$ cat src/rtl/fitness_wb_collector.sv
`default_nettype none
// ============================================================================
//  Module      : fitness_wb_collector
//  Description : Collects evaluated energies into a per-index fitness register
//                file, tracks the generation's minimum-energy individual,
//                counts distinct write-backs and flags generation completion.
//                A registered, write-first read port serves the selection
//                stage.
//  Revision    : 1.0  initial release
// ============================================================================
module fitness_wb_collector #(
    parameter int SELF_FIT_LENGTH   = 10,
    parameter int INDIVIDUAL_LENGTH = 22,
    parameter int POP_SIZE          = 50,
    parameter int IDX_WIDTH         = 8,
    parameter int CNT_WIDTH         = 8
) (
    input  logic                         clk_i,
    input  logic                         rst_n,
    input  logic                         gen_start_i,
    input  logic                         in_valid_i,
    input  logic [SELF_FIT_LENGTH-1:0]   total_energy_i,
    input  logic [INDIVIDUAL_LENGTH-1:0] individual_vec_i,
    input  logic [IDX_WIDTH-1:0]         ind_idx_i,
    input  logic [IDX_WIDTH-1:0]         rd_idx_i,
    output logic [SELF_FIT_LENGTH-1:0]   rd_fit_ff_o,
    output logic [SELF_FIT_LENGTH-1:0]   best_energy_ff_o,
    output logic [INDIVIDUAL_LENGTH-1:0] best_vec_ff_o,
    output logic [IDX_WIDTH-1:0]         best_idx_ff_o,
    output logic [CNT_WIDTH-1:0]         wb_cnt_ff_o,
    output logic                         gen_done_ff_o,
    output logic                         busy_ff_o,
    output logic                         dup_err_ff_o,
    output logic                         range_err_ff_o
);

    // Address width of the register file (at least one bit).
    localparam int                         ADDR_W    = (POP_SIZE > 1) ? $clog2(POP_SIZE) : 1;
    // Index bound widened to 32 bits so the range compare sees every index bit.
    localparam logic [31:0]                POP_LIMIT = 32'(POP_SIZE);
    localparam logic [CNT_WIDTH-1:0]       POP_CNT   = CNT_WIDTH'(POP_SIZE);
    localparam logic [SELF_FIT_LENGTH-1:0] FIT_ONES  = '1;

    typedef enum logic [1:0] {
        ST_IDLE    = 2'd0,
        ST_COLLECT = 2'd1,
        ST_DONE    = 2'd2
    } state_t;

    state_t                       state;
    logic [POP_SIZE-1:0]          valid_map;
    logic [SELF_FIT_LENGTH-1:0]   fit_rf [POP_SIZE];

    logic                         wr_in_range;
    logic                         rd_in_range;
    logic [ADDR_W-1:0]            wr_addr;
    logic [ADDR_W-1:0]            rd_addr;
    logic                         accept;
    logic                         wr_en;
    logic                         is_dup;
    logic                         is_better;
    logic [CNT_WIDTH-1:0]         cnt_next;

    // Decode of the incoming sample; a simultaneous gen_start drops it.
    always_comb begin
        wr_in_range = (32'(ind_idx_i) < POP_LIMIT);
        rd_in_range = (32'(rd_idx_i) < POP_LIMIT);
        wr_addr     = ind_idx_i[ADDR_W-1:0];
        rd_addr     = rd_idx_i[ADDR_W-1:0];
        accept      = (state == ST_COLLECT) && in_valid_i && !gen_start_i;
        wr_en       = accept && wr_in_range;
        is_dup      = wr_in_range && valid_map[wr_addr];
        is_better   = (total_energy_i < best_energy_ff_o);
        cnt_next    = wb_cnt_ff_o + CNT_WIDTH'(1);
    end

    // Generation FSM, bitmap, counter, error flags and best-individual tracking.
    always_ff @(posedge clk_i or negedge rst_n) begin
        if (!rst_n) begin
            state            <= ST_IDLE;
            valid_map        <= '0;
            wb_cnt_ff_o      <= '0;
            gen_done_ff_o    <= 1'b0;
            busy_ff_o        <= 1'b0;
            dup_err_ff_o     <= 1'b0;
            range_err_ff_o   <= 1'b0;
            best_energy_ff_o <= FIT_ONES;
            best_vec_ff_o    <= '0;
            best_idx_ff_o    <= '0;
        end else begin
            gen_done_ff_o <= 1'b0;
            if (gen_start_i) begin
                state            <= ST_COLLECT;
                busy_ff_o        <= 1'b1;
                valid_map        <= '0;
                wb_cnt_ff_o      <= '0;
                dup_err_ff_o     <= 1'b0;
                range_err_ff_o   <= 1'b0;
                best_energy_ff_o <= FIT_ONES;
                best_vec_ff_o    <= '0;
                best_idx_ff_o    <= '0;
            end else if (accept) begin
                if (!wr_in_range) begin
                    // Out-of-range sample: flagged and otherwise discarded.
                    range_err_ff_o <= 1'b1;
                end else begin
                    if (is_dup) begin
                        dup_err_ff_o <= 1'b1;
                    end else begin
                        valid_map[wr_addr] <= 1'b1;
                        wb_cnt_ff_o        <= cnt_next;
                        if (cnt_next == POP_CNT) begin
                            state         <= ST_DONE;
                            busy_ff_o     <= 1'b0;
                            gen_done_ff_o <= 1'b1;
                        end
                    end
                    // Strict less-than keeps the earlier individual on ties.
                    if (is_better) begin
                        best_energy_ff_o <= total_energy_i;
                        best_vec_ff_o    <= individual_vec_i;
                        best_idx_ff_o    <= ind_idx_i;
                    end
                end
            end
        end
    end

    // Fitness register file with a registered, write-first read port.
    always_ff @(posedge clk_i or negedge rst_n) begin
        if (!rst_n) begin
            for (int k = 0; k < POP_SIZE; k++) begin
                fit_rf[k] <= '0;
            end
            rd_fit_ff_o <= '0;
        end else begin
            if (wr_en) begin
                fit_rf[wr_addr] <= total_energy_i;
            end
            if (!rd_in_range) begin
                rd_fit_ff_o <= FIT_ONES;
            end else if (wr_en && (rd_addr == wr_addr)) begin
                rd_fit_ff_o <= total_energy_i;
            end else begin
                rd_fit_ff_o <= fit_rf[rd_addr];
            end
        end
    end

endmodule
`default_nettype wire

$ cat config.mk
export PLATFORM = asap7
export DESIGN_NAME = fitness_wb_collector
export DESIGN_NICKNAME = d
export VERILOG_FILES = /design/src/rtl/fitness_wb_collector.sv
export SDC_FILE = /design/constraint.sdc
export NUM_CORES = 1
export LEC_CHECK = 0
export ABC_AREA = 1
export BUFFER_PORTS_ARGS = -buffer_cell BUFx2_ASAP7_75t_R
export CORE_ASPECT_RATIO = 1.5
export CORE_MARGIN = 1
export CORE_UTILIZATION = 25
export CORNER = WC
export DETAILED_ROUTE_END_ITERATION = 10
export PLACE_DENSITY = 0.52
export RECOVER_POWER = 25
export SYNTH_ARGS = -nofsm -noshare
export SYNTH_HDL_FRONTEND = slang
export SYNTH_SLANG_ARGS = --single-unit
$ cat constraint.sdc
# times in ps, capacitances in fF
create_clock -name clk_i -period 692 [get_ports clk_i]
set_input_delay 69.2 -clock clk_i [delete_from_list [all_inputs] [get_ports clk_i]]
set_output_delay 69.2 -clock clk_i [all_outputs]
set_load 1 [all_outputs]
==> impl_metrics.toml, run 1 <==
[yosys]
ys_seq_area_share_pct = 46.4
synth_top_cell_by_area = "DFFASRHQNx1"
synth_cell_types = 37
synth_warnings = 1
synth_top_area_share_pct = 46.4
ys_seq_elements = 613
synth_most_common_cell = "NAND2x1"
synth_ff_type = "DFFASRHQNx1"
netlist_area_um2 = 501
synth.area.top_cells = "DFFASRHQNx1 (46%), NAND2x1 (13%), OA21x2 (11%)"
ys_top_cells_by_count = "NAND2x1 (733), DFFASRHQNx1 (613), OA21x2 (531)"
synthCells = 3522
ys_async_sr_fraction_pct = 100
avgSynthCellArea_um2 = 0.142

[sta]
hold_viol = 0
drv_slew = 305
timing.hold.ws_ps = 18.0
slew_headroom_pct = -54.7
max_slew.worst_pin.slew_ps = 495
worst_slack_ps = 115
finalSetupTns_ps = 0
fin_skew_ps = 14.1
max_freq_mhz = 1730
finalCritPeriodShare_pct = 83.4
setup_viol = 0
period_needed_ps = 577
rsz0062_at_grt = "no"

[drt]
wirelength_m2_um = 5220
vias_per_cell = 7.45
m4_length_um = 769
wl_m3_um = 7510
drt_iter0_drc = 671
drc_errors = 0
dr_total_vias = 34629
wirelength_um = 13700
avgRoutedWirePerCell_um = 2.96
ant_nets = 0
drtPass1Iterations = 5

[power_and_ir_drop]
ir_drop_uv = 1910
powerDensity_nw_per_um2 = 3080
power_frac_clock_pct = 42.4
p_seq_share_pct = 41.3
switching_share_pct = 28.9
power_mw = 1.71
intPower_mw = 1.21
power_frac_comb_pct = 16.2
leakage_nw = 5680
switchingPower_mw = 0.496

[global_routing]
overflow = 0
grt_pass1_vias = 30176
grt_pass1_wl_um = 19800
globalRouteTotalUtil_pct = 7.37
grt_max_degree = 71

[layout]
n_fill_cell = 8989
drive_gt1_share_pct = 23.5
area_growth_pct = 11.1
antenna_cells = 0
final_nets = 4169

[clock_network]
cts.clk_slew.worst_paths_ps = 27
cts.repair.resized = 0
numCtsBuffers = 34
root_buffer = "BUFx16f"
post_cts.repair.setup_buffers = 0
cts_tree = "done"
postCtsHoldBufs = 4
clk_latency_ps = 119
clock-sinks = 613
ctsLongestPathBuffers = 3
ctsHtreeMaxLevel = 2

[setup_path]
reg2reg_depth = 9
crit_fanout = 23
crit_chain = "INVx1, AND3x1, NAND2x1, NOR2x2, BUFx5, NAND2x1, BUFx2, NAND2x1, OA21x2"
critPathLaunchType = "register"
r2r_slack_ps = 115
slowest_delay_ps = 102
end_kind = "register"
crit_top_cell = "NAND2x1"
worst_ep_arrival_time_ps = 659
cp_slowest_cell = "DFFASRHQNx1"
crit_buf_inv = 3
worst-path-stages = 9
cp.required_ps = 774
critPathTopFamily = "simple AND/OR/NAND/NOR gates"
crit_type = "register to register"

[placed_design]
port_buffers = 113
gp_congestion = 0.568
pre_cts_ws_ps = 95.9
hpwl_um = 9090

[floorplan]
core-area_um2 = 1990
fp.dieArea_um2 = 2190
die_h_um = 56.8
io_pins = 114
initial_core_util_pct = 25.2
rows = 202
chipWidth_um = 38.6

[min_path]
hold_path_class = "input port to register"
whs_path_depth = 2

[run]
maxCapViolations = 0

[status]
violations = "max-slew violations"
status = "finished, violations left"
## stage by stage
stage	instances	area [µm²]	utilization (%)
2_1_floorplan	4134	528	-
3_3_place_gp	4583	539	27.1
3_5_place_dp	4583	539	27.1
4_1_cts	4646	557	28.0
5_1_grt	4646	557	28.0
6_report	4646	557	28.0
## routing by layer
metal / up-vias / track usage (%) / part of all wire, %
M6: 0 / 0 / 0
M4: 157 / 0.728 / 5.6
M3: 1513 / 16.9 / 55
M5: 0 / 1.02 / 1.8
M1: 12123 / - / -
M7: - / 0 / 0
M2: 20836 / 16.8 / 38
## layout make-up
class | instances | area (µm²) | share of cell area (%)
tie cells | 613 | 26.8 | 4.82
multi-input cells | 2415 | 235 | 42.3
flip-flops and latches | 613 | 232 | 41.8
inverters | 179 | 8.18 | 1.47
well taps | 506 | 14.8 | 2.65
repair buffers | 261 | 21.4 | 3.85
clock buffers | 45 | 16.3 | 2.92
clock inverters | 14 | 1.27 | 0.228
## kinds of logic after synthesis
group	after synthesis	share of synthesized area, %
fa+ha+maj	5	0.131
other cells	1	0.00873
xor+xnor	8	0.256
simple gates	1170	21.7
flops	613	46.4
compound gates	1232	24.9
buf+inv	493	6.61
## path summary, 6_finish.rpt
kind | startpoint | end
max in group asynchronous | rst_n | fit_rf[274]
min in group asynchronous | rst_n | fit_rf[451]
max reg2reg | state[0] | fit_rf[260]
min | total_energy_i[1] | fit_rf[181]
max | state[0] | fit_rf[260]
min reg2reg | state[0] | state[0]
## flip-flops by register name, summed over array words and instances, names as in the netlist
register / count
range_err_ff_o: 1
best_vec_ff_o: 22
rd_fit_ff_o: 10
gen_done_ff_o: 1
state: 2
dup_err_ff_o: 1
best_energy_ff_o: 10
valid_map: 50
best_idx_ff_o: 8
fit_rf: 500
wb_cnt_ff_o: 8
## worst reg2reg max path, stage by stage (launching register included)
cell         delay [ps]
DFFASRHQNx1         102
INVx1                29
AND3x1               60
NAND2x1              29
NOR2x2               43
BUFx5                78
NAND2x1              40
BUFx2                82
NAND2x1              39
OA21x2               37
## cells in the final DEF, fill, tap and decap left out, types with 5 or more instances in the layout
cell type,count
BUFx2,188
AO21x1,430
OA21x2,531
TIEHIx1,613
OAI21x1,75
INVx1,166
BUFx24,30
OA22x2,7
MAJx2,5
OR3x1,15
AOI21x1,151
BUFx5,17
OA211x2,6
BUFx8,5
NAND2x1,733
NOR2x1,186
NAND3x1,75
INVx3,9
INVx2,5
DFFASRHQNx1,613
AND3x1,70
BUFx3,44
NOR3x1,5
INVx4,9
BUFx6f,12
BUFx16f,5
AOI22x1,10
XOR2x2,8
AOI211x1,12
AND2x2,73
## power by group through the flow
stage / Combinational [mW] / Clock, mW / Sequential [mW]
final: 0.278 / 0.727 / 0.708
after global placement: 0.279 / 0 / 0.723
after global routing: 0.294 / 0.760 / 0.710
after CTS: 0.281 / 0.737 / 0.708
after floorplan: 0.210 / 0 / 0.720
after detailed placement: 0.280 / 0 / 0.723
Power figures use the tool's default switching activity.
==> run 2: changes to the inputs <==
Settings changed: PLACE_DENSITY 0.52 to 0.54.
Clock period 692 ps to 480 ps, I/O delays scaled along.
==> impl_metrics.toml, run 2 (synthesized netlist as in run 1, its figures left out) <==
[status]
status = "finished, violations left"
violations = "max-slew violations, negative setup slack"

[power_and_ir_drop]
power_frac_comb_pct = 17.2
powerDensity_nw_per_um2 = 4280
ir_drop_uv = 2440
leakage_nw = 6340
p_seq_share_pct = 40.7
switchingPower_mw = 0.724
power_frac_clock_pct = 42.1
switching_share_pct = 28.9
intPower_mw = 1.78
power_mw = 2.51

[layout]
drive_gt1_share_pct = 28.8
n_fill_cell = 8929
reg_top3 = "fit_rf (500), valid_map (50), best_vec_ff_o (22)"
area_growth_pct = 16.9
final_cell_mix = "NAND2x1 (666), DFFASRHQNx1 (613), TIEHIx1 (613), OA21x2 (531), AO21x1 (430)"
finalNonFillerCells = 4852
largest_register = "fit_rf"
antenna_cells = 0
design_area_um2 = 586
final_nets = 4373
mostFrequentLayoutCell = "NAND2x1"
largest_reg_flops = 500

[setup_path]
critPathLaunchType = "register"
crit_buf_inv = 4
slowest_delay_ps = 96
crit_fanout = 20
worst_ep_arrival_time_ps = 567
end_kind = "register"
reg2reg_depth = 10
crit_chain = "INVx1, AND3x1, NAND2x1, NOR2x2, BUFx3, BUFx12f, NAND2x1, BUFx6f, NAND2x1, OA21x2"
crit_type = "register to register"
worstSetupStartpoint = "state[0]"
critPathTopFamily = "simple AND/OR/NAND/NOR gates"
crit_path_end = "fit_rf[104]"
cp_slowest_cell = "DFFASRHQNx1"
crit-reg2reg-capture = "fit_rf[104]"
cp.required_ps = 560
worstReg2RegStart = "state[0]"
crit_top_cell = "NAND2x1"
r2r_slack_ps = -7
worst-path-stages = 10

[sta]
max_slew.worst_pin.slew_ps = 521
slew_headroom_pct = -62.8
worst_slack_ps = -6.71
period_needed_ps = 487
finalCritPeriodShare_pct = 101
max_freq_mhz = 2050
setup_viol = 45
hold_viol = 0
rsz0062_at_grt = "yes"
fin_skew_ps = 11.5
drv_slew = 75

[global_routing]
globalRouteTotalUtil_pct = 7.32
overflow = 0
grt_pass1_wl_um = 19800
grt_max_degree = 75
grt_pass1_vias = 30863

[drt]
avgRoutedWirePerCell_um = 2.87
drtPass1Iterations = 5
drt_iter0_drc = 646
drc_errors = 0
ant_nets = 0
wirelength_um = 13900
dr_total_vias = 35358
vias_per_cell = 7.29

[placed_design]
placed_area_um2 = 557
dpl.cell_count = 4734
hpwl_um = 9440
gp_congestion = 0.564
port_buffers = 113

[clock_network]
numCtsBuffers = 34
ctsHtreeMaxLevel = 2
cts.clk_slew.worst_paths_ps = 23
ctsLongestPathBuffers = 3
clk_latency_ps = 117
root_buffer = "BUFx16f"
cts_tree = "done"
clock-sinks = 613

[floorplan]
initial_core_util_pct = 25.2
io_pins = 114
fp.dieArea_um2 = 2190
rows = 202
die_h_um = 56.8
core-area_um2 = 1990
chipWidth_um = 38.6

[min_path]
hold_path_class = "input port to register"

[run]
maxCapViolations = 0
-- run 2: tightest hold or removal path, stage by stage --
cell     delay (ps)
BUFx2            23
BUFx2            26
AND2x2           30
NAND3x1          23
NAND2x1          13
-- run 2: what timing repair did --
action	CTS	global route
endpoints found under the hold margin	51	0
hold buffers	27	0
setup buffers	0	10
gates cloned	0	20
pin swaps	0	8
resized for setup	1	136
endpoints found under the setup margin	37	421
-- run 2: per-stage QoR --
step / setup TNS [ps] / util [%] / hold WS, ps / setup slack, ps
after detailed placement: -678 / 28.0 / 74.4 / -16.4
after global placement: -607 / 28.0 / 75.4 / -16.0
after global routing: -3695 / 29.4 / 15.3 / -20.7
after CTS: -1.74 / 29.0 / 8.82 / -0.756
after floorplan: 0 / - / 5.16 / 20.0
final: -105 / 29.4 / 24.2 / -6.71
-- run 2: worst min-delay path by stage --
| stage | end | startpoint | depth (start not counted) |
|---|---|---|---|
| after floorplan | best_energy_ff_o[0] | rst_n | 0 |
| after global placement | fit_rf[404] | rst_n | 1 |
| after detailed placement | fit_rf[407] | rst_n | 1 |
| after CTS | best_vec_ff_o[14] | individual_vec_i[14] | 5 |
| after global routing | best_vec_ff_o[7] | individual_vec_i[7] | 5 |
| final | best_vec_ff_o[14] | individual_vec_i[14] | 5 |
-- run 2: final cells by class --
type                    instances  area (µm²)  share of cell area, %
multi-input cells            2415         239                   40.9
well taps                     506        14.8                   2.52
repair buffers                465        46.0                   7.85
clock buffers                  47        16.5                   2.81
inverters                     179        8.22                   1.40
tie cells                     613        26.8                   4.58
flip-flops and latches        613         232                   39.7
clock inverters                14        1.52                  0.259
-- run 2: routing by layer --
metal	vias to the layer above	GRT usage, %	wire length, µm
M1	12533	-	-
M2	21025	16.6	5130
M3	1652	16.7	7660
M4	148	0.798	886
M5	0	1.07	252
M6	0	0	0
M7	-	0	0
-- run 2: power by group through the flow --
stage          combinational [mW]  sequential [mW]  clock (mW)
2_1_floorplan               0.301             1.04           0
3_3_place_gp                0.424             1.04           0
3_5_place_dp                0.425             1.04           0
4_1_cts                     0.429             1.02        1.07
5_1_grt                     0.455             1.02        1.10
6_report                    0.432             1.02        1.06
==> run 3: changes to the inputs <==
Settings changed: REMOVE_ABC_BUFFERS set to 1.
==> impl_metrics.toml, run 3 (synthesized netlist as in run 1, its figures left out) <==
[power_and_ir_drop]
intPower_mw = 1.83
leakage_nw = 6390
p_seq_share_pct = 39.7
switchingPower_mw = 0.738
powerDensity_nw_per_um2 = 4380
power_frac_comb_pct = 17.4
power_mw = 2.57
switching_share_pct = 28.7
ir_drop_uv = 2600
power_frac_clock_pct = 42.9

[layout]
finish.utilization_pct = 29.5
reg_top3 = "fit_rf (500), valid_map (50), best_vec_ff_o (22)"
largest_reg_flops = 500
antenna_cells = 0
final_nets = 4380
seq_area_um2 = 232
drive_gt1_share_pct = 28.9
mostFrequentLayoutCell = "NAND2x1"
multiInputGateArea_um2 = 239
n_fill_cell = 8970
area_growth_pct = 17.4
final_cell_mix = "NAND2x1 (665), DFFASRHQNx1 (613), TIEHIx1 (613), OA21x2 (531), AO21x1 (430)"
largest_register = "fit_rf"

[setup_path]
crit_type = "register to register"
slowest_delay_ps = 104
r2r_slack_ps = -16
crit_fanout = 11
crit_chain = "NAND2x1, OA21x2, NAND2x2, OAI21x1, AOI21x1, NAND2x1, OAI21x1, BUFx6f, BUFx12f, AO21x1, NAND2x1"
cp_slowest_cell = "DFFASRHQNx1"
critPathLaunchType = "register"
crit_top_cell = "NAND2x1"
end_kind = "register"
cp.required_ps = 568
worst_ep_arrival_time_ps = 584

[sta]
max_freq_mhz = 2020
worst_slack_ps = -16.2
finalSetupTns_ps = -275
drv_slew = 244
setup_viol = 32
max_slew.worst_pin.slew_ps = 528
slew_headroom_pct = -65.1
rsz0062_at_grt = "yes"
hold_viol = 0
period_needed_ps = 496
finalCritPeriodShare_pct = 103
fin_skew_ps = 11.5
timing.hold.ws_ps = 21.7

[drt]
vias_per_cell = 7.35
drc_errors = 0
wirelength_um = 14500
avgRoutedWirePerCell_um = 2.98
drt_iter0_drc = 750
ant_nets = 0
drtPass1Iterations = 4
dr_total_vias = 35709

[clock_network]
cts_tree = "done"
clock-sinks = 613
numCtsBuffers = 36
root_buffer = "BUFx16f"
ctsHtreeMaxLevel = 2
ctsLongestPathBuffers = 3
cts.clk_slew.worst_paths_ps = 23
clk_latency_ps = 119

[status]
status = "finished, violations left"
violations = "max-slew violations, negative setup slack"

[global_routing]
globalRouteTotalUtil_pct = 7.51
overflow = 0
grt_pass1_wl_um = 20100
grt_max_degree = 68
grt_pass1_vias = 30645

[floorplan]
die_h_um = 56.8
rows = 202
core-area_um2 = 1990
io_pins = 114
fp.dieArea_um2 = 2190
initial_core_util_pct = 25.2
chipWidth_um = 38.6

[run]
maxCapViolations = 0

[min_path]
hold_path_class = "input port to register"

[placed_design]
port_buffers = 113
gp_congestion = 0.556
pre_cts_ws_ps = -33.3
hpwl_um = 9740
[run 3: worst max-delay path: cells and delay by family (launching register included)]
| family | cells | cell delay [ps] |
|---|---|---|
| compound gates | 5 | 164 |
| buf+inv | 2 | 86 |
| flops | 1 | 104 |
| simple gates | 4 | 94 |
[run 3: metrics by stage]
step	cell area, µm²	cells
after floorplan	503	3820
after global placement	557	4737
after detailed placement	557	4737
after CTS	579	4826
after global routing	588	4858
final	588	4858
[run 3: final timing paths]
check	startpoint	endpoint	cells after the start
setup reg to reg	best_energy_ff_o[4]	best_vec_ff_o[0]	11
hold / removal	individual_vec_i[1]	best_vec_ff_o[1]	5
setup / recovery	best_energy_ff_o[4]	best_vec_ff_o[0]	11
max in group asynchronous	rst_n	valid_map[23]	3
hold reg to reg	wb_cnt_ff_o[7]	wb_cnt_ff_o[7]	1
min in group asynchronous	rst_n	fit_rf[129]	3
[run 3: area by class of cell]
| type | instances | share of cell area [%] |
|---|---|---|
| clock inverters | 10 | 0.211 |
| inverters | 179 | 1.39 |
| clock buffers | 52 | 3.03 |
| flip-flops and latches | 613 | 39.5 |
| tie cells | 613 | 4.56 |
| well taps | 506 | 2.51 |
| repair buffers | 470 | 8.05 |
| multi-input cells | 2415 | 40.7 |
[run 3: per-layer routing]
layer	wire, µm	global-route usage (%)	vias to the layer above	share of wire (%)
M7	0	0	-	0
M6	0	0	0	0
M5	196	0.863	0	1.4
M4	989	0.895	131	6.8
M3	7900	17.1	1702	55
M2	5380	17.2	21330	37
M1	-	-	12546	-
[run 3: what timing repair did]
item / CTS / global route
setup endpoints to repair: 87 / 437
cloned: 0 / 20
hold endpoints to repair: 52 / 0
hold buffers: 25 / 0
setup buffers: 2 / 12
gates resized for setup: 14 / 127
pin swaps: 2 / 17
[run 3: power groups by stage]
stage / registers, mW / logic (mW) / clock network [mW]
global route: 1.02 / 0.471 / 1.15
global placement: 1.04 / 0.434 / 0
CTS: 1.02 / 0.443 / 1.12
floorplan: 1.04 / 0.260 / 0
detailed placement: 1.04 / 0.435 / 0
finish: 1.02 / 0.448 / 1.10
